Note: the PDK is modified. The flow below ran on IHP SG13G2 with a modified .lib file, in which the cells' delays, pin capacitances and power were randomly rescaled. The results are therefore not those of the original IHP SG13G2. The other PDK files (.lef, .gds, wire RC) are unchanged.

### src/rtl/pc_sequencer_if.sv
// rtl/pc_sequencer_if.sv - program loader request and instruction-memory write port bundle
interface pc_sequencer_if;
    logic       load_req;
    logic [5:0] load_addr;
    logic [7:0] load_data;
    logic       load_grant;
    logic       mem_we;
    logic [5:0] mem_waddr;
    logic [7:0] mem_wdata;

    modport master (
        output load_req, load_addr, load_data,
        input  load_grant, mem_we, mem_waddr, mem_wdata
    );

    modport slave (
        input  load_req, load_addr, load_data,
        output load_grant, mem_we, mem_waddr, mem_wdata
    );
endinterface

### src/rtl/pc_sequencer.sv
// rtl/pc_sequencer.sv - fetch/sequence controller: PC, control-flow decode, commit gating, loader arbitration
module pc_sequencer #(
    parameter int PC_W       = 8,
    parameter int CNT_W      = 16,
    parameter int START_ADDR = 0
) (
    input  logic             clock,
    input  logic             reset,
    input  logic             start,
    input  logic             step_mode,
    input  logic             step_req,
    output logic             step_ack,
    input  logic [3:0]       OPcode,
    input  logic [5:0]       label,
    input  logic             igual,
    output logic [PC_W-1:0]  endereco,
    output logic             exec_en,
    output logic             running,
    output logic             halted,
    output logic [CNT_W-1:0] retired,
    pc_sequencer_if.slave    lb
);
    typedef enum logic [1:0] {S_IDLE, S_RUN, S_HALT} state_t;

    localparam logic [PC_W-1:0] START_PC = PC_W'(START_ADDR);

    state_t           state, state_nxt;
    logic [PC_W-1:0]  pc_nxt;
    logic [CNT_W-1:0] retired_nxt;
    logic             step_ack_nxt;
    logic             is_jump, is_beq, is_halt, advance;

    always_comb begin
        is_jump = (OPcode[3:2] == 2'b00);
        is_beq  = (OPcode[3:2] == 2'b01);
        is_halt = (OPcode == 4'b1100);
    end

    // Loader owns the write port whenever the core is not executing
    always_comb begin
        lb.load_grant = lb.load_req && (state != S_RUN);
        lb.mem_we     = lb.load_grant;
        lb.mem_waddr  = lb.load_addr;
        lb.mem_wdata  = lb.load_data;
    end

    always_comb begin
        state_nxt    = state;
        pc_nxt       = endereco;
        retired_nxt  = retired;
        step_ack_nxt = 1'b0;
        exec_en      = 1'b0;
        advance      = (state == S_RUN) && (!step_mode || step_req);

        case (state)
            S_RUN: begin
                if (advance) begin
                    if (is_halt) begin
                        state_nxt = S_HALT;
                    end else begin
                        exec_en      = !reset;
                        step_ack_nxt = step_mode;
                        if (is_jump || (is_beq && igual)) begin
                            pc_nxt = PC_W'(label);
                        end else begin
                            pc_nxt = endereco + 1'b1;
                        end
                        if (retired != {CNT_W{1'b1}}) begin
                            retired_nxt = retired + 1'b1;
                        end
                    end
                end
            end
            default: begin
                // A simultaneous load request wins; start is retried next cycle
                if (start && !lb.load_req) begin
                    state_nxt   = S_RUN;
                    pc_nxt      = START_PC;
                    retired_nxt = '0;
                end
            end
        endcase
    end

    always_ff @(posedge clock) begin
        if (reset) begin
            state    <= S_IDLE;
            endereco <= START_PC;
            retired  <= '0;
            step_ack <= 1'b0;
        end else begin
            state    <= state_nxt;
            endereco <= pc_nxt;
            retired  <= retired_nxt;
            step_ack <= step_ack_nxt;
        end
    end

    assign running = (state == S_RUN);
    assign halted  = (state == S_HALT);
endmodule
### src/flat_wrapper.sv
// flat-port wrapper written by rule: the top's interface ports become plain ports
module pc_sequencer_flat 
#(
    parameter int PC_W       = 8,
    parameter int CNT_W      = 16,
    parameter int START_ADDR = 0
)
  (clock, reset, start, step_mode, step_req, step_ack, OPcode, label, igual, endereco, exec_en, running, halted, retired, lb_load_req, lb_load_addr, lb_load_data, lb_load_grant, lb_mem_we, lb_mem_waddr, lb_mem_wdata);
  pc_sequencer_if lb_i ();
  input  logic clock;
  input  logic reset;
  input  logic start;
  input  logic step_mode;
  input  logic step_req;
  output logic step_ack;
  input  logic [3:0] OPcode;
  input  logic [5:0] label;
  input  logic igual;
  output logic [PC_W-1:0] endereco;
  output logic exec_en;
  output logic running;
  output logic halted;
  output logic [CNT_W-1:0] retired;
  input wire logic [$bits(lb_i.load_req)-1:0] lb_load_req;
  input wire logic [$bits(lb_i.load_addr)-1:0] lb_load_addr;
  input wire logic [$bits(lb_i.load_data)-1:0] lb_load_data;
  output wire logic [$bits(lb_i.load_grant)-1:0] lb_load_grant;
  output wire logic [$bits(lb_i.mem_we)-1:0] lb_mem_we;
  output wire logic [$bits(lb_i.mem_waddr)-1:0] lb_mem_waddr;
  output wire logic [$bits(lb_i.mem_wdata)-1:0] lb_mem_wdata;
  assign lb_i.load_req = lb_load_req;
  assign lb_i.load_addr = lb_load_addr;
  assign lb_i.load_data = lb_load_data;
  assign lb_load_grant = lb_i.load_grant;
  assign lb_mem_we = lb_i.mem_we;
  assign lb_mem_waddr = lb_i.mem_waddr;
  assign lb_mem_wdata = lb_i.mem_wdata;
  pc_sequencer #(.PC_W(PC_W), .CNT_W(CNT_W), .START_ADDR(START_ADDR)) u_core (.clock(clock), .reset(reset), .start(start), .step_mode(step_mode), .step_req(step_req), .step_ack(step_ack), .OPcode(OPcode), .label(label), .igual(igual), .endereco(endereco), .exec_en(exec_en), .running(running), .halted(halted), .retired(retired), .lb(lb_i));
endmodule
### config.mk
export PLATFORM = ihp-sg13g2
export DESIGN_NAME = pc_sequencer_flat
export DESIGN_NICKNAME = d
export VERILOG_FILES = /design/src/rtl/pc_sequencer_if.sv /design/src/rtl/pc_sequencer.sv /design/src/flat_wrapper.sv
export SDC_FILE = /design/constraint.sdc
export NUM_CORES = 1
export LEC_CHECK = 0
export ABC_AREA = 1
export BUFFER_PORTS_ARGS = -buffer_cell sg13g2_buf_2
export CAP_MARGIN = 20
export CELL_PAD_IN_SITES_DETAIL_PLACEMENT = 1
export CELL_PAD_IN_SITES_GLOBAL_PLACEMENT = 1
export CORE_UTILIZATION = 37
export DETAILED_ROUTE_END_ITERATION = 8
export HOLD_SLACK_MARGIN = 0.06
export LIB_FILES = /design/modified/sg13g2_stdcell_typ_1p20V_25C.lib
export PLACE_DENSITY = 0.82
export SYNTH_ARGS = -nofsm -noshare
export SYNTH_HDL_FRONTEND = slang
export SYNTH_SLANG_ARGS = --single-unit
### constraint.sdc
create_clock -name clock -period 3.07 [get_ports clock]
set_input_delay 0.614 -clock clock [delete_from_list [all_inputs] [get_ports clock]]
set_output_delay 0.614 -clock clock [all_outputs]
set_load 0.02 [all_outputs]
### ihp-sg13g2_excerpts/config.mk
# Some lines of ihp-sg13g2/config.mk
# The design's config.mk overrides what is set with ?=.
export DONT_USE_CELLS += \
sg13g2_lgcp_1 \
sg13g2_sighold \
sg13g2_slgcp_1 \
sg13g2_dfrbp_2
export IO_PLACER_V ?= Metal2
export IO_PLACER_H ?= Metal3
export CORE_MARGIN ?= 17.5
export PLACE_DENSITY ?= 0.65
export MIN_ROUTING_LAYER    ?= Metal2
export MAX_ROUTING_LAYER    ?= Metal5
### ihp-sg13g2_excerpts/tech.lef
# Some lines of ihp-sg13g2/lef/sg13g2_tech.lef
LAYER Metal1
  TYPE ROUTING ;
  DIRECTION HORIZONTAL ;
  PITCH 0.42 ;
  WIDTH 0.16 ;
END Metal1
LAYER Metal2
  TYPE ROUTING ;
  DIRECTION VERTICAL ;
  PITCH 0.48 ;
  WIDTH 0.20 ;
END Metal2
LAYER Metal3
  TYPE ROUTING ;
  DIRECTION HORIZONTAL ;
  PITCH 0.42 ;
  WIDTH 0.20 ;
END Metal3
LAYER Metal4
  TYPE ROUTING ;
  DIRECTION VERTICAL ;
  PITCH 0.48 ;
  WIDTH 0.20 ;
END Metal4
LAYER Metal5
  TYPE ROUTING ;
  DIRECTION HORIZONTAL ;
  PITCH 0.42 ;
  WIDTH 0.20 ;
END Metal5
# Some lines of ihp-sg13g2/lef/sg13g2_stdcell.lef
SITE CoreSite
  CLASS CORE ;
  SIZE 0.48 BY 3.78 ;
END CoreSite
### ihp-sg13g2_excerpts/setRC.tcl
# Some lines of ihp-sg13g2/setRC.tcl
# kohm/um and pF/um, for estimates until the routed wires are extracted.
set_layer_rc -layer Metal2 -resistance 2.53519E-03 -capacitance 1.69121E-04
set_layer_rc -layer Metal3 -resistance 1.54329E-03 -capacitance 1.82832E-04
set_layer_rc -layer Metal4 -resistance 6.31424E-04 -capacitance 1.66454E-04
set_layer_rc -layer Metal5 -resistance 6.84051E-04 -capacitance 8.57431E-05
set_wire_rc -signal -resistance 2.07259E-03 -capacitance 1.73072E-04
set_wire_rc -clock -resistance 2.48603E-03 -capacitance 1.44812E-04
### ihp-sg13g2_excerpts/modified/cells.lib
/* modified .lib: these are not the original PDK's values */
/* An excerpt, not the whole library; the values are the modified ones that the flow read. Cells:
   for some kinds of gate, the type with the most total area after synthesis (run 1). Some cells of
   the worst setup path after layout (run 1) are included. Some of that path's arcs have their delay
   table, with only the index points near the path's slews and loads. The other tables are samples,
   cut to their first index points. Other cells, attributes and tables are omitted. */
/* /design/modified/sg13g2_stdcell_typ_1p20V_25C.lib (modified) */
library (sg13g2_stdcell_typ_1p20V_25C) {
  delay_model : table_lookup;
  capacitive_load_unit (1,pf);
  leakage_power_unit : "1pW";
  time_unit : "1ns";
  voltage_unit : "1V";
  nom_voltage : 1.2;
  power_lut_template (POWER_7x7ds1) {
    variable_1 : input_transition_time;
    variable_2 : total_output_net_capacitance;
  }
  lu_table_template (TIMING_DELAY_7x7ds1) {
    variable_1 : input_net_transition;
    variable_2 : total_output_net_capacitance;
  }
  power_lut_template (passive_POWER_7x1ds1) {
    variable_1 : input_transition_time;
  }
  cell (sg13g2_a21oi_1) {
    area : 9.072;
    cell_leakage_power : 231.244;
    pin (Y) {
      direction : "output";
      function : "!((A1*A2)+B1)";
      max_capacitance : 0.3;
      timing () {
        related_pin : "A1";
        timing_sense : negative_unate;
        timing_type : combinational;
        cell_rise (TIMING_DELAY_7x7ds1) {
          index_1 ("0.0186, 0.0966, 0.174");
          index_2 ("0.001, 0.0234, 0.039");
          values ( \
            "0.068958, 0.262693, 0.395042", \
            "0.106792, 0.310408, 0.44338", \
            "0.127503, 0.350524, 0.485188" \
          );
        }
      }
    }
    pin (A1) {
      direction : "input";
      capacitance : 0.00313448;
    }
    pin (A2) {
      direction : "input";
      capacitance : 0.00317147;
    }
    pin (B1) {
      direction : "input";
      capacitance : 0.00299342;
    }
  }
  cell (sg13g2_and3_1) {
    area : 12.7008;
    cell_leakage_power : 152.528;
    pin (X) {
      direction : "output";
      function : "(A*B*C)";
      max_capacitance : 0.3;
      timing () {
        related_pin : "A";
        timing_sense : positive_unate;
        timing_type : combinational;
        cell_rise (TIMING_DELAY_7x7ds1) {
          index_1 ("0.0186, 0.0966, 0.174");
          index_2 ("0.001, 0.0234, 0.039");
          values ( \
            "0.0997894, 0.183714, 0.232513", \
            "0.135087, 0.219578, 0.268697", \
            "0.160782, 0.246977, 0.29612" \
          );
        }
      }
    }
    pin (A) {
      direction : "input";
      capacitance : 0.00218072;
    }
    pin (B) {
      direction : "input";
      capacitance : 0.00216239;
    }
    pin (C) {
      direction : "input";
      capacitance : 0.00216933;
    }
  }
  cell (sg13g2_buf_1) {
    area : 7.2576;
    cell_leakage_power : 129.071;
    pin (X) {
      direction : "output";
      function : "A";
      max_capacitance : 0.3;
    }
    pin (A) {
      direction : "input";
      capacitance : 0.00226339;
    }
  }
  cell (sg13g2_buf_2) {
    area : 9.072;
    pin (X) {
      direction : "output";
      function : "A";
      max_capacitance : 0.6;
      timing () {
        related_pin : "A";
        timing_sense : positive_unate;
        timing_type : combinational;
        cell_rise (TIMING_DELAY_7x7ds1) {
          index_1 ("0.174, 0.3294, 0.6408");
          index_2 ("0.001, 0.0468");
          values ( \
            "0.204855, 0.331346", \
            "0.265858, 0.399708", \
            "0.34963, 0.500683" \
          );
        }
      }
    }
    pin (A) {
      direction : "input";
      capacitance : 0.00261926;
    }
  }
  cell (sg13g2_dfrbpq_1) {
    area : 48.9888;
    cell_leakage_power : 1015.93;
    pin (Q) {
      direction : "output";
      function : "IQ";
      max_capacitance : 0.3;
      timing () {
        related_pin : "CLK";
        timing_sense : non_unate;
        timing_type : rising_edge;
        cell_rise (TIMING_DELAY_7x7ds1) {
          index_1 ("0.0966, 0.174, 0.3294");
          index_2 ("0.0234, 0.039, 0.0648");
          values ( \
            "0.348001, 0.4062, 0.502026", \
            "0.382235, 0.440419, 0.53623", \
            "0.43373, 0.492045, 0.587839" \
          );
        }
      }
    }
    pin (CLK) {
      direction : "input";
      capacitance : 0.00329592;
      internal_power () {
        rise_power (passive_POWER_7x1ds1) {
          index_1 ("0.0186, 0.0966");
          values ( \
            "0.0104945, 0.0101275" \
          );
        }
      }
    }
    pin (D) {
      direction : "input";
      capacitance : 0.00168935;
    }
    pin (RESET_B) {
      direction : "input";
      capacitance : 0.00605313;
    }
    ff (IQ,IQN) {
      clear : "RESET_B'";
      clocked_on : "CLK";
      next_state : "D";
    }
  }
  cell (sg13g2_inv_1) {
    area : 5.4432;
    cell_leakage_power : 120.966;
    pin (Y) {
      direction : "output";
      function : "!(A)";
      max_capacitance : 0.3;
      internal_power () {
        related_pin : "A";
        rise_power (POWER_7x7ds1) {
          index_1 ("0.0186, 0.0966, 0.174");
          index_2 ("0.001, 0.0234");
          values ( \
            "0.000911022, 0.00117152", \
            "0.000910752, 0.00102651", \
            "0.00102084, 0.00099309" \
          );
        }
      }
    }
    pin (A) {
      direction : "input";
      capacitance : 0.00240866;
    }
  }
  cell (sg13g2_inv_2) {
    area : 7.2576;
    pin (Y) {
      direction : "output";
      function : "!(A)";
      max_capacitance : 0.6;
      timing () {
        related_pin : "A";
        timing_sense : negative_unate;
        timing_type : combinational;
        cell_rise (TIMING_DELAY_7x7ds1) {
          index_1 ("0.0186, 0.0966, 0.174");
          index_2 ("0.001, 0.0468");
          values ( \
            "0.0202064, 0.0952614", \
            "0.0380398, 0.143189", \
            "0.0466989, 0.180919" \
          );
        }
      }
    }
    pin (A) {
      direction : "input";
      capacitance : 0.0047669;
    }
  }
  cell (sg13g2_nand3_1) {
    area : 9.072;
    cell_leakage_power : 112.468;
    pin (Y) {
      direction : "output";
      function : "!(A*B*C)";
      max_capacitance : 0.3;
      timing () {
        related_pin : "C";
        timing_sense : negative_unate;
        timing_type : combinational;
        cell_fall (TIMING_DELAY_7x7ds1) {
          index_1 ("0.174, 0.3294");
          index_2 ("0.001, 0.0234, 0.039");
          values ( \
            "0.122863, 0.307725, 0.424156", \
            "0.151596, 0.363378, 0.486515" \
          );
        }
      }
    }
    pin (A) {
      direction : "input";
      capacitance : 0.00359971;
    }
    pin (B) {
      direction : "input";
      capacitance : 0.00376186;
    }
    pin (C) {
      direction : "input";
      capacitance : 0.00372396;
    }
  }
  cell (sg13g2_nor2_1) {
    area : 7.2576;
    cell_leakage_power : 140.97;
    pin (Y) {
      direction : "output";
      function : "!(A+B)";
      max_capacitance : 0.3;
      internal_power () {
        related_pin : "B";
        rise_power (POWER_7x7ds1) {
          index_1 ("0.0186, 0.0966, 0.174");
          index_2 ("0.001, 0.0234");
          values ( \
            "0.00148145, 0.00175854", \
            "0.00142613, 0.00159055", \
            "0.00152832, 0.00157588" \
          );
        }
      }
    }
    pin (A) {
      direction : "input";
      capacitance : 0.00288865;
    }
    pin (B) {
      direction : "input";
      capacitance : 0.00277311;
    }
  }
  cell (sg13g2_nor3_1) {
    area : 9.072;
    pin (Y) {
      direction : "output";
      function : "!(A+B+C)";
      max_capacitance : 0.3;
      timing () {
        related_pin : "B";
        timing_sense : negative_unate;
        timing_type : combinational;
        cell_rise (TIMING_DELAY_7x7ds1) {
          index_1 ("0.0186, 0.0966");
          index_2 ("0.001, 0.0234");
          values ( \
            "0.0955806, 0.362021", \
            "0.129287, 0.400518" \
          );
        }
      }
    }
    pin (A) {
      direction : "input";
      capacitance : 0.00286043;
    }
    pin (B) {
      direction : "input";
      capacitance : 0.00287115;
    }
    pin (C) {
      direction : "input";
      capacitance : 0.00275382;
    }
  }
  cell (sg13g2_nor3_2) {
    area : 16.3296;
    pin (Y) {
      direction : "output";
      function : "!(A+B+C)";
      max_capacitance : 0.6;
      timing () {
        related_pin : "B";
        timing_sense : negative_unate;
        timing_type : combinational;
        cell_rise (TIMING_DELAY_7x7ds1) {
          index_1 ("0.174, 0.3294");
          index_2 ("0.001, 0.0468");
          values ( \
            "0.139099, 0.435065", \
            "0.163235, 0.502066" \
          );
        }
      }
    }
    pin (A) {
      direction : "input";
      capacitance : 0.00547171;
    }
    pin (B) {
      direction : "input";
      capacitance : 0.00546421;
    }
    pin (C) {
      direction : "input";
      capacitance : 0.00529326;
    }
  }
  cell (sg13g2_o21ai_1) {
    area : 9.072;
    cell_leakage_power : 169.698;
    pin (Y) {
      direction : "output";
      function : "!((A1+A2)*B1)";
      max_capacitance : 0.3;
      timing () {
        related_pin : "A1";
        timing_sense : negative_unate;
        timing_type : combinational;
        cell_rise (TIMING_DELAY_7x7ds1) {
          index_1 ("0.0186, 0.0966");
          index_2 ("0.001, 0.0234");
          values ( \
            "0.116973, 0.391347", \
            "0.16686, 0.448056" \
          );
        }
      }
    }
    pin (A1) {
      direction : "input";
      capacitance : 0.00401214;
    }
    pin (A2) {
      direction : "input";
      capacitance : 0.00397531;
    }
    pin (B1) {
      direction : "input";
      capacitance : 0.00381946;
    }
  }
  cell (sg13g2_tiehi) {
    area : 7.2576;
    cell_leakage_power : 76.0666;
    pin (L_HI) {
      direction : "output";
      function : "1";
    }
  }
  cell (sg13g2_xnor2_1) {
    area : 14.5152;
    cell_leakage_power : 405.115;
    pin (Y) {
      direction : "output";
      function : "!(A^B)";
      max_capacitance : 0.3;
      timing () {
        related_pin : "A";
        timing_sense : non_unate;
        timing_type : combinational;
        cell_rise (TIMING_DELAY_7x7ds1) {
          index_1 ("0.0186, 0.0966");
          index_2 ("0.001, 0.0234");
          values ( \
            "0.0712589, 0.244204", \
            "0.107339, 0.286344" \
          );
        }
      }
    }
    pin (A) {
      direction : "input";
      capacitance : 0.00522826;
    }
    pin (B) {
      direction : "input";
      capacitance : 0.00473213;
    }
  }
}
# results with the modified .lib
# [Cells and area after synthesis (run 1), for the excerpt's cell types]
[synth_cell_usage] cell_type="dfrbpq_1" n=27 area_um2=1322.7
[synth_cell_usage] cell_type="nor2_1" n=38 area_um2=275.8
[synth_cell_usage] cell_type="nor3_2" n=12 area_um2=196.0
[synth_cell_usage] cell_type="inv_1" n=33 area_um2=179.6
[synth_cell_usage] cell_type="nand3_1" n=17 area_um2=154.2
[synth_cell_usage] cell_type="buf_1" n=19 area_um2=137.9
[synth_cell_usage] cell_type="a21oi_1" n=13 area_um2=117.9
[synth_cell_usage] cell_type="nor3_1" n=8 area_um2=72.6
[synth_cell_usage] cell_type="o21ai_1" n=8 area_um2=72.6
[synth_cell_usage] cell_type="xnor2_1" n=2 area_um2=29.0
[synth_cell_usage] cell_type="inv_2" n=3 area_um2=21.8
[synth_cell_usage] cell_type="and3_1" n=1 area_um2=12.7
[synth_cell_usage] cell_type="tiehi" n=1 area_um2=7.3
[synth_cell_usage] cell_type="other types (10)" n=56 area_um2=518.8
[synth_cell_usage] cell_type="all cells" n=238 area_um2=3118.9

# [Worst setup path after layout (run 1), arc by arc]
# Loads are pin plus wire capacitance. Wire resistance can move a delay away from a plain table lookup.
[layout_launch] kind="flip-flop to flip-flop" launch_clk_at_ns=0.3896
[layout_arcs] cell_type="dfrbpq_1" arc="CLK->Q" edges="rise->rise" wire_delay_in_ns=0.0000 input_slew_ns=0.1010 load_cap_pF=0.0261 arc_delay_ns=0.3599
[layout_arcs] cell_type="nand2_2" arc="A->Y" edges="rise->fall" wire_delay_in_ns=0.0001 input_slew_ns=0.1496 load_cap_pF=0.0176 arc_delay_ns=0.1314
[layout_arcs] cell_type="nor3_2" arc="C->Y" edges="fall->rise" wire_delay_in_ns=0.0001 input_slew_ns=0.1013 load_cap_pF=0.0146 arc_delay_ns=0.1798
[layout_arcs] cell_type="nand3_1" arc="C->Y" edges="rise->fall" wire_delay_in_ns=0.0001 input_slew_ns=0.1761 load_cap_pF=0.0169 arc_delay_ns=0.2550
[layout_arcs] cell_type="nor3_2" arc="C->Y" edges="fall->rise" wire_delay_in_ns=0.0002 input_slew_ns=0.2054 load_cap_pF=0.0126 arc_delay_ns=0.1985
[layout_arcs] cell_type="nand3_1" arc="C->Y" edges="rise->fall" wire_delay_in_ns=0.0001 input_slew_ns=0.1796 load_cap_pF=0.0216 arc_delay_ns=0.2945
[layout_arcs] cell_type="nor3_2" arc="B->Y" edges="fall->rise" wire_delay_in_ns=0.0002 input_slew_ns=0.2516 load_cap_pF=0.0229 arc_delay_ns=0.3028
[layout_arcs] cell_type="nand2_2" arc="A->Y" edges="rise->fall" wire_delay_in_ns=0.0002 input_slew_ns=0.2573 load_cap_pF=0.0189 arc_delay_ns=0.1650
[layout_arcs] cell_type="inv_2" arc="A->Y" edges="fall->rise" wire_delay_in_ns=0.0002 input_slew_ns=0.1271 load_cap_pF=0.0163 arc_delay_ns=0.0801
[layout_arcs] cell_type="nand2_2" arc="A->Y" edges="rise->fall" wire_delay_in_ns=0.0004 input_slew_ns=0.0646 load_cap_pF=0.0137 arc_delay_ns=0.0878
[layout_arcs] cell_type="nand2_2" arc="A->Y" edges="fall->rise" wire_delay_in_ns=0.0001 input_slew_ns=0.0794 load_cap_pF=0.0338 arc_delay_ns=0.1177
[layout_arcs] cell_type="buf_2" arc="A->X" edges="rise->rise" wire_delay_in_ns=0.0002 input_slew_ns=0.1803 load_cap_pF=0.0330 arc_delay_ns=0.2955
[layout_arcs] cell_type="nor2b_1" arc="A->Y" edges="rise->fall" wire_delay_in_ns=0.0006 input_slew_ns=0.1385 load_cap_pF=0.0050 arc_delay_ns=0.0871
[layout_arcs] cell_type="nor3_1" arc="B->Y" edges="fall->rise" wire_delay_in_ns=0.0000 input_slew_ns=0.0580 load_cap_pF=0.0045 arc_delay_ns=0.1543
[layout_capture] arrival_time_ns=3.1015 required_ns=3.2727 path_slack_ns=0.1712

# results with the modified .lib
==> run_results.csv, run 1 <==
group,metric,value,unit
clock_tree,cts_hold_buf,0,
hold_path,hold_path_startpoint,"u_core.endereco[6]",
finish,antenna_cells,0,
critical_path,end_kind,"flip-flop",
finish,multi_input_area,1412,sq um
floorplan,die_w,126.8,microns
yosys,synth_common_cells,"nor2_1, inv_1, dfrbpq_1",
pwr,leakage,324.0,nW
finish,num-fill-cells,630,
floorplan,io_pins,75,
detailed_routing,via_count,1606,
floorplan,core,7929,sq um
yosys,synth_simple_gate_area_frac,0.3665,
critical_path,crit_top_cell,"nand2_2",
grt,track_usage,0.05991,
pwr,p_sw,0.1904,mW
place,hpwlAfterDp,5.477,mm
detailed_routing,drt-vias-per-instance,5.164,
critical_path,cp_num_cells,13,
place,dp_cells,300,
hold_path,worst_hold_path_type,"reg -> reg",
timing,finalCritPeriodShare,0.9442,
pwr,seqPwrFrac,0.627,
place,place_area,3629,sq um
timing,fmax,345.0,MHz
yosys,syn_area_per_cell,13.10,sq um
critical_path,worst_path_largest_cell_delay,360,ps
run,drv_cap,0,
critical_path,critPathBufInv,2,
timing,drv_slew,0,
yosys,ys_seq_area_frac,0.4241,
grt,antenna_found_initial,0,
finish,instances_no_fill,311,
floorplan,tap_cells,0,
yosys,synth.most_common_cell,"nor2_1",
pwr,ir_drop,1.653,mV
clock_tree,cts_root_buffer,"buf_4",
grt,grt_pass1_wl,10.79,mm
place,io_buffers,46,
critical_path,crit_family,"simple AND/OR/NAND/NOR gates",
timing,slew_headroom,0.8053,
floorplan,placementRows,23,
timing,fin_worst_skew,12.37,ps
hold_path,min_path_cells,2,
critical_path,reg2reg_depth,13,
status,status,"finished, final reports clean",
pwr,power_density,205.6,nW/um^2
floorplan,start_util,0.3934,
clock_tree,cts.sinks,27,
yosys,ys_warn_count,1,
hold_path,worst_hold_path.endpoint,"u_core.endereco[6]",
grt,grt_overflow,0,
place,place_congestion,0.5020,
yosys,synth.area.top_cells,"dfrbpq_1, nor2_1, nor3_2, inv_1, nand3_1",
critical_path,crit_type,"reg -> reg",
critical_path,worstPathCellList,"nand2_2 -> nor3_2 -> nand3_1 -> nor3_2 -> nand3_1 -> nor3_2 -> nand2_2 -> inv_2 -> nand2_2 -> nand2_2 -> buf_2 -> nor2b_1 -> nor3_1",
timing,drv_fanout,0,
yosys,synth_cell_type_count,23,
clock_tree,cts-buffers-inserted,5,
detailed_routing,finalWirelength,6.883,mm
grt,grt_max_degree,9,
clock_tree,ctsLongestPathBuffers,2,
finish,syn_to_final_growth,20.42,%
floorplan,die_area,16080,sq um
critical_path,cp.arrival,3100,ps
timing,setup_viol,0,
detailed_routing,drt-initial-drc-count,36,
pwr,p_int,0.5817,mW
timing,worst_pin_slew,488.1,ps
yosys,synth_comb_area_leader,"simple AND/OR/NAND/NOR gates",
yosys,synth_top_area_share,0.4241,
grt,grt_pass1_vias,1753,
yosys,netlist_area,3119,sq um
critical_path,required,3270,ps
clock_tree,clk_pin_slew_worst_paths,100,ps
critical_path,r2r-end,"u_core.retired[7]",
clock_tree,clock_latency,390,ps
yosys,syn_inst,238,
pwr,pwr-share-comb,0.167,
detailed_routing,ant_nets,0,
yosys,ys_ff_latch,27,
critical_path,cp_slowest_cell,"dfrbpq_1",
timing,hold_ws,463.7,ps
critical_path,regToRegStartpoint,"u_core.retired[0]",
yosys,muxShareOfSynthArea,0,
yosys,yosys.area.top_type,"dfrbpq_1",
clock_tree,htreeDepth,2,
pwr,p_sw_frac,0.2465,
timing,finalCriticalPeriod,2899,ps
critical_path,critPathLaunchType,"flip-flop",
finish,regArea,1323,sq um
detailed_routing,wl_per_cell,22.13,microns
critical_path,crit_fanout,8,
finish,final_nets,343,
floorplan,die_h,126.8,microns
yosys,synth_compound_area_frac,0.07677,
yosys,synth_xor_xnor_area_share,0.009308,
detailed_routing,drc_errors,0,
timing,hold_viol_final,0,
finish,drive_gt1_frac,0.2347,
finish,design_area,3756,sq um
pwr,p_clk_frac,0.206,
clock_tree,tritoncts,"done",
detailed_routing,first_pass_iters,5,
critical_path,r2r_slack,170,ps
yosys,ys.flop_type,"dfrbpq_1",
-- worst max path at each step --
| stage | from | endpoint | slack [ps] |
|---|---|---|---|
| after floorplan | u_core.retired[0] | u_core.retired[1] | 690 |
| after global placement | u_core.retired[1] | u_core.retired[7] | 330 |
| after detailed placement | u_core.retired[0] | u_core.retired[7] | 160 |
| after CTS | u_core.retired[0] | u_core.retired[7] | 110 |
| after global routing | u_core.retired[1] | u_core.retired[7] | -80 |
| final | u_core.retired[0] | u_core.retired[7] | 170 |
-- per-stage QoR --
step | utilization | TNS [ps] | setup slack [ps] | power [mW]
CTS | 0.4687 | 0 | 108.5 | 0.7770
finish | 0.4737 | 0 | 171.2 | 0.7724
floorplan | - | 0 | 690.5 | 0.5893
detailed placement | 0.4577 | 0 | 157.9 | 0.6261
global route | 0.4737 | -357.6 | -77.32 | 0.8088
global placement | 0.4577 | 0 | 332.6 | 0.6234
-- cell usage in the layout (no fill, tap or decap), types with 3 or more instances in the layout --
master,n
buf_4,6
nand3_1,17
inv_1,33
buf_1,14
nor3_2,12
nor2_1,38
nor3_1,8
nand2b_1,10
inv_2,3
buf_2,48
nor2b_1,16
tiehi,27
o21ai_1,8
dfrbpq_1,27
nand2_2,4
nand2_1,18
a21oi_1,13
-- routing by layer --
metal	track usage	wire, microns
Metal5	0	0
Metal4	0.001187	57
Metal3	0.09291	2949
Metal2	0.1529	3876
-- worst reg2reg max path, stage delays in order (launching register included) --
cell and delay [ps]:
dfrbpq_1 360, nand2_2 130, nor3_2 180, nand3_1 260, nor3_2 200, nand3_1 290, nor3_2 300, nand2_2 170
inv_2 80, nand2_2 90, nand2_2 120, buf_2 300, nor2b_1 90, nor3_1 150
-- layout make-up --
class / count / area share
Clock buffer: 6 / 0.02319
Inverter: 36 / 0.05362
Multi-Input combinational cell: 153 / 0.3758
Sequential cell: 27 / 0.3522
Tie cell: 27 / 0.05217
Timing Repair Buffer: 62 / 0.1430
-- flip-flops by register name, summed over array words and instances (netlist names) --
register	flops
u_core.retired	16
u_core.endereco	8
u_core.state	2
u_core.step_ack	1
-- cells by family (layout without fill, tap and decap cells) --
family | after synthesis | count (layout)
xor gates and xnor gates | 2 | 2
and+or+nand+nor | 126 | 126
other | 1 | 27
DFF | 27 | 27
buffers and inverters | 57 | 104
AOI/OAI and AO/OA | 25 | 25
-- power groups by stage --
stage	Combinational (mW)	Sequential, mW	Clock (mW)
after floorplan	0.0842	0.505	0
after global placement	0.127	0.496	0
after detailed placement	0.129	0.497	0
after CTS	0.130	0.484	0.163
after global routing	0.146	0.486	0.177
final	0.129	0.484	0.159
-- timing repair --
item,4_1_cts,5_1_grt
setup buffers,0,5
setup endpoints to repair,0,11
resized for setup,0,2
(Power assumes the default switching activity.)
==> run 2, diff against run 1 <==
--- a/config.mk
+++ b/config.mk
@@ -10,11 +10,11 @@
 export CAP_MARGIN = 20
 export CELL_PAD_IN_SITES_DETAIL_PLACEMENT = 1
 export CELL_PAD_IN_SITES_GLOBAL_PLACEMENT = 1
-export CORE_UTILIZATION = 37
+export CORE_UTILIZATION = 40
 export DETAILED_ROUTE_END_ITERATION = 8
 export HOLD_SLACK_MARGIN = 0.06
 export LIB_FILES = /design/modified/sg13g2_stdcell_typ_1p20V_25C.lib
-export PLACE_DENSITY = 0.82
+export PLACE_DENSITY = 0.87
 export SYNTH_ARGS = -nofsm -noshare
 export SYNTH_HDL_FRONTEND = slang
 export SYNTH_SLANG_ARGS = --single-unit
==> constraint.sdc (replaced) <==
create_clock -name clock -period 3.7 [get_ports clock]
set_input_delay 0.74 -clock clock [delete_from_list [all_inputs] [get_ports clock]]
set_output_delay 0.74 -clock clock [all_outputs]
set_load 0.02 [all_outputs]
# results with the modified .lib
==> run_results.csv, run 2 (synthesis results as in run 1) <==
group,metric,value,unit
critical_path,worst_path_largest_cell_delay,370,ps
critical_path,crit_fanout,6,
timing,tns,0,ps
critical_path,critPathBufInv,3,
grt,grt_pass1_vias,1716,
detailed_routing,wl_metal2,3.822,mm
pwr,seqPwrFrac,0.632,
timing,finalCritPeriodShare,0.8474,
hold_path,worst_hold_path.endpoint,"u_core.state[1]",
clock_tree,cts_setup_buffers,0,
timing,fin_worst_skew,14.17,ps
clock_tree,htreeDepth,2,
pwr,pwr-share-comb,0.167,
floorplan,tap_cells,0,
timing,slew_headroom,0.8029,
run,drv_cap,0,
timing,setup_viol,0,
pwr,p_clk_frac,0.201,
critical_path,regToRegStartpoint,"u_core.retired[0]",
detailed_routing,first_pass_iters,4,
finish,largest_register,"u_core.retired",
clock_tree,clk_pin_slew_worst_paths,100,ps
grt,grt_max_degree,9,
finish,num-fill-cells,581,
grt,grt_overflow,0,
clock_tree,cts-buffers-inserted,5,
detailed_routing,route.metal4.wl,52,microns
clock_tree,cts_hold_buf,0,
detailed_routing,drt-initial-drc-count,63,
detailed_routing,via_count,1609,
timing,rsz0062_at_grt,"false",
place,io_buffers,46,
critical_path,crit_type,"reg -> reg",
timing,worst_pin_slew,494.3,ps
timing,drv_slew,0,
critical_path,critPathLaunchType,"flip-flop",
timing,fmax,318.9,MHz
clock_tree,clock_latency,380,ps
pwr,ir_drop,2.721,mV
finish,final_nets,337,
grt,antenna_found_initial,0,
timing,drv_fanout,0,
grt,track_usage,0.06211,
hold_path,worst_hold_path_type,"reg -> reg",
finish,top_regs,"u_core.retired x16, u_core.endereco x8, u_core.state x2",
detailed_routing,finalWirelength,6.696,mm
finish,drive_gt1_frac,0.2328,
clock_tree,ctsLongestPathBuffers,2,
clock_tree,tritoncts,"done",
pwr,leakage,275.4,nW
place,hpwlAfterDp,5.501,mm
floorplan,die_area,15200,sq um
critical_path,end_kind,"flip-flop",
detailed_routing,metal3WireLength,2.809,mm
finish,largest_reg_flops,16,
floorplan,core,7305,sq um
pwr,p_int,0.4822,mW
critical_path,worstPathCellList,"nand2_2 -> nor3_2 -> nand3_1 -> nor3_2 -> nand3_1 -> nor3_2 -> nand2_2 -> inv_2 -> nand2_2 -> nand2_2 -> buf_1 -> buf_1 -> nand2_1 -> a21oi_1",
finish,regArea,1323,sq um
floorplan,die_w,123.3,microns
hold_path,min_path_cells,2,
finish,layout_common_cells,"buf_2, nor2_1, inv_1",
pwr,p_sw_frac,0.2423,
clock_tree,cts.sinks,27,
critical_path,cp_slowest_cell,"dfrbpq_1",
critical_path,cp.arrival,3320,ps
critical_path,crit_top_cell,"nand2_2",
detailed_routing,drc_errors,0,
timing,finalCriticalPeriod,3135,ps
critical_path,r2r-end,"u_core.retired[0]",
pwr,power,0.6368,mW
floorplan,placementRows,22,
floorplan,io_pins,75,
floorplan,start_util,0.4270,
critical_path,r2r_slack,560,ps
finish,multi_input_area,1412,sq um
place,place_congestion,0.5153,
detailed_routing,ant_nets,0,
critical_path,required,3890,ps
critical_path,crit_family,"simple AND/OR/NAND/NOR gates",
pwr,power_density,171.7,nW/um^2
clock_tree,cts.repair.resized,0,
clock_tree,cts_root_buffer,"buf_4",
finish,mostFrequentLayoutCell,"buf_2",
finish,antenna_cells,0,
floorplan,die_h,123.3,microns
status,status,"finished, final reports clean",
timing,hold_ws,462.1,ps
critical_path,reg2reg_depth,14,
finish,syn_to_final_growth,18.91,%
hold_path,hold_path_startpoint,"u_core.state[1]",
detailed_routing,drt-vias-per-instance,5.275,
timing,hold_viol_final,0,
finish,fin_util,0.5077,
detailed_routing,wl_per_cell,21.95,microns
pwr,p_sw,0.1543,mW
grt,grt_pass1_wl,10.81,mm
run 2: changes by cell type in the layout (fill, tap and decap cells not counted):
cell,before,now
buf_1,14,10
buf_2,48,46
run 2: power by group through the flow:
| stage | Sequential [mW] | Clock (mW) | Combinational, mW |
|---|---|---|---|
| finish | 0.402 | 0.128 | 0.106 |
| global route | 0.403 | 0.144 | 0.120 |
| CTS | 0.402 | 0.132 | 0.107 |
| detailed placement | 0.413 | 0 | 0.107 |
| global placement | 0.412 | 0 | 0.104 |
| floorplan | 0.419 | 0 | 0.0698 |
run 2: routing by layer:
metal,share of wire,track usage
Metal5,0.0016,0
Metal4,0.0078,0.0009169
Metal3,0.42,0.09431
Metal2,0.57,0.1620
run 2: layout make-up:
cell class / count / area share
timing repair buffer: 56 / 0.1321
multi-input combinational: 153 / 0.3806
inverter: 36 / 0.05431
sequential: 27 / 0.3567
tie: 27 / 0.05284
clock buffer: 6 / 0.02348
run 2: how the worst max path moves through the flow:
stage | from | end | cells after the start
5_1_grt | u_core.retired[0] | u_core.retired[0] | 14
3_5_place_dp | u_core.retired[0] | u_core.retired[0] | 14
4_1_cts | u_core.retired[0] | u_core.retired[0] | 14
2_1_floorplan | u_core.retired[0] | u_core.retired[1] | 14
3_3_place_gp | OPcode[2] | u_core.retired[0] | 9
6_report | u_core.retired[0] | u_core.retired[0] | 14
run 2: stage by stage:
stage	instance area, sq um	worst slack (ps)	instances
final	3709	564.6	305
after floorplan	3308	1321	264
after CTS	3709	614.3	305
after detailed placement	3622	655.9	299
after global routing	3709	149.0	305
after global placement	3622	675.9	299
run 2: worst min-delay path: stages, from the launching register on:
cell	delay [ps]
dfrbpq_1	280
nand2_1	60
a21oi_1	80
==> run 3, diff against run 2 <==
--- a/config.mk
+++ b/config.mk
@@ -5,16 +5,16 @@
 export SDC_FILE = /design/constraint.sdc
 export NUM_CORES = 1
 export LEC_CHECK = 0
-export ABC_AREA = 1
+export ABC_AREA = 0
 export BUFFER_PORTS_ARGS = -buffer_cell sg13g2_buf_2
 export CAP_MARGIN = 20
 export CELL_PAD_IN_SITES_DETAIL_PLACEMENT = 1
 export CELL_PAD_IN_SITES_GLOBAL_PLACEMENT = 1
-export CORE_UTILIZATION = 40
+export CORE_UTILIZATION = 38
 export DETAILED_ROUTE_END_ITERATION = 8
 export HOLD_SLACK_MARGIN = 0.06
 export LIB_FILES = /design/modified/sg13g2_stdcell_typ_1p20V_25C.lib
-export PLACE_DENSITY = 0.87
+export PLACE_DENSITY = 0.82
 export SYNTH_ARGS = -nofsm -noshare
 export SYNTH_HDL_FRONTEND = slang
 export SYNTH_SLANG_ARGS = --single-unit
==> constraint.sdc (replaced) <==
create_clock -name clock -period 3 [get_ports clock]
set_input_delay 0.6 -clock clock [delete_from_list [all_inputs] [get_ports clock]]
set_output_delay 0.6 -clock clock [all_outputs]
set_load 0.02 [all_outputs]
# results with the modified .lib
==> run_results.csv, run 3 <==
group,metric,value,unit
clock_tree,cts.sinks,27,
pwr,p_int,0.5515,mW
timing,finalCritPeriodShare,0.8473,
pwr,leakage,330.6,nW
timing,rsz0062_at_grt,"false",
yosys,syn_area_per_cell,14.06,sq um
timing,drv_fanout,0,
timing,tns,0,ps
finish,final_nets,320,
place,hpwlAfterDp,5.688,mm
yosys,syn_inst,224,
clock_tree,htreeDepth,2,
floorplan,core,7887,sq um
grt,grt_pass1_vias,1795,
detailed_routing,metal3WireLength,3.100,mm
floorplan,die_h,126.0,microns
critical_path,end_kind,"output port",
run,drv_cap,0,
clock_tree,cts_setup_buffers,0,
floorplan,io_pins,75,
floorplan,tap_cells,0,
clock_tree,cts_root_buffer,"buf_4",
finish,drive_gt1_frac,0.1979,
detailed_routing,drt-initial-drc-count,53,
detailed_routing,drt-vias-per-instance,5.868,
floorplan,die_w,126.0,microns
pwr,power_density,185.5,nW/um^2
floorplan,placementRows,23,
timing,finalCriticalPeriod,2542,ps
timing,hold_viol_final,0,
yosys,ys_seq_area_frac,0.4199,
status,status,"finished, final reports clean",
detailed_routing,wl_per_cell,24.55,microns
timing,fin_worst_skew,7.289,ps
pwr,power,0.6845,mW
finish,syn_to_final_growth,17.17,%
floorplan,start_util,0.3994,
pwr,seqPwrFrac,0.679,
finish,layout_common_cells,"buf_2, dfrbpq_1, tiehi",
clock_tree,clock_latency,380,ps
finish,design_area,3690,sq um
grt,antenna_found_initial,0,
clock_tree,tritoncts,"done",
yosys,ys_warn_count,1,
detailed_routing,route.metal4.wl,69,microns
clock_tree,cts_hold_buf,0,
hold_path,min_path_cells,2,
critical_path,cp.arrival,1940,ps
place,place_area,3603,sq um
clock_tree,cts.repair.resized,0,
clock_tree,ctsLongestPathBuffers,2,
detailed_routing,finalWirelength,7.069,mm
yosys,synth.area.top_cells,"dfrbpq_1, a21oi_1, o21ai_1, buf_1, nand2_1",
finish,top_regs,"u_core.retired x16, u_core.endereco x8, u_core.state x2",
yosys,yosys.area.top_type,"dfrbpq_1",
yosys,netlist_area,3150,sq um
detailed_routing,wl_metal2,3.898,mm
detailed_routing,ant_nets,0,
finish,mostFrequentLayoutCell,"buf_2",
yosys,synth.most_common_cell,"dfrbpq_1",
grt,track_usage,0.06283,
critical_path,required,2400,ps
yosys,ys.flop_type,"dfrbpq_1",
hold_path,worst_hold_path_type,"reg -> reg",
clock_tree,clk_pin_slew_worst_paths,90,ps
detailed_routing,top_layer,"Metal4",
place,io_buffers,46,
timing,hold_ws,447.7,ps
grt,grt_pass1_wl,11.51,mm
timing,drv_slew,0,
clock_tree,cts-buffers-inserted,5,
pwr,p_sw,0.1327,mW
critical_path,reg2reg_depth,6,
timing,worst_pin_slew,664.4,ps
critical_path,crit_type,"in -> out",
yosys,synth_top_area_share,0.4199,
finish,largest_register,"u_core.retired",
detailed_routing,drc_errors,0,
critical_path,crit_fanout,7,
pwr,pwr-share-comb,0.095,
timing,fmax,393.4,MHz
yosys,ys_ff_latch,27,
timing,slew_headroom,0.7350,
pwr,p_clk_frac,0.226,
detailed_routing,first_pass_iters,4,
finish,largest_reg_flops,16,
detailed_routing,via_count,1690,
floorplan,die_area,15890,sq um
yosys,synth_common_cells,"dfrbpq_1, a21oi_1, o21ai_1",
timing,setup_viol,0,
grt,grt_max_degree,9,
place,place_congestion,0.4993,
yosys,synth_cell_type_count,29,
pwr,ir_drop,1.194,mV
pwr,p_sw_frac,0.1939,
grt,grt_overflow,0,
finish,antenna_cells,0,
critical_path,critPathLaunchType,"input port",
==> run 3: layout make-up <==
type / count / area [sq um]
multi-input cells: 159 / 1520
clock buffers: 6 / 87.09
tie cells: 27 / 196.0
flip-flops and latches: 27 / 1323
repair buffers: 56 / 491.7
inverters: 13 / 72.58
fillers: 601 / 4197
==> run 3: final timing paths <==
kind | start | end | slack, ps
min | u_core.retired[15] | u_core.retired[15] | 450
min reg2reg | u_core.retired[15] | u_core.retired[15] | 450
max | OPcode[3] | exec_en | 460
max reg2reg | u_core.state[0] | u_core.retired[6] | 700
==> run 3: critical path: stages <==
cell and delay [ps]:
buf_2 130, and2_1 130, a221oi_1 590, and2_1 280
buf_2 220
==> run 3: logic make-up after synthesis <==
logic type,Yosys count,share of synthesized area
AOI/OAI and AO/OA,57,0.1797
buffers and inverters,37,0.09505
DFF,27,0.4199
muxes,4,0.02304
other,1,0.002304
and+or+nand+nor,98,0.2800
==> run 3: through the flow <==
stage / utilization / instances / setup WS, ps
6_report: 0.4679 / 288 / 458.2
5_1_grt: 0.4679 / 288 / 316.1
4_1_cts: 0.4679 / 288 / 450.7
3_5_place_dp: 0.4569 / 282 / 259.5
3_3_place_gp: 0.4569 / 282 / 427.2
2_1_floorplan: - / 250 / 875.8
==> run 3: metal layers <==
metal / track usage / vias to the layer above
Metal1: - / 897
Metal2: 0.1595 / 776
Metal3: 0.09878 / 17
Metal4: 0.0002993 / 0
Metal5: 0 / -
==> run 3: power by group through the flow <==
stage	logic, mW	registers, mW	clock network [mW]
floorplan	0.0521	0.478	0
global placement	0.0636	0.477	0
detailed placement	0.0646	0.477	0
CTS	0.0649	0.464	0.161
global route	0.0728	0.464	0.174
finish	0.0649	0.465	0.155
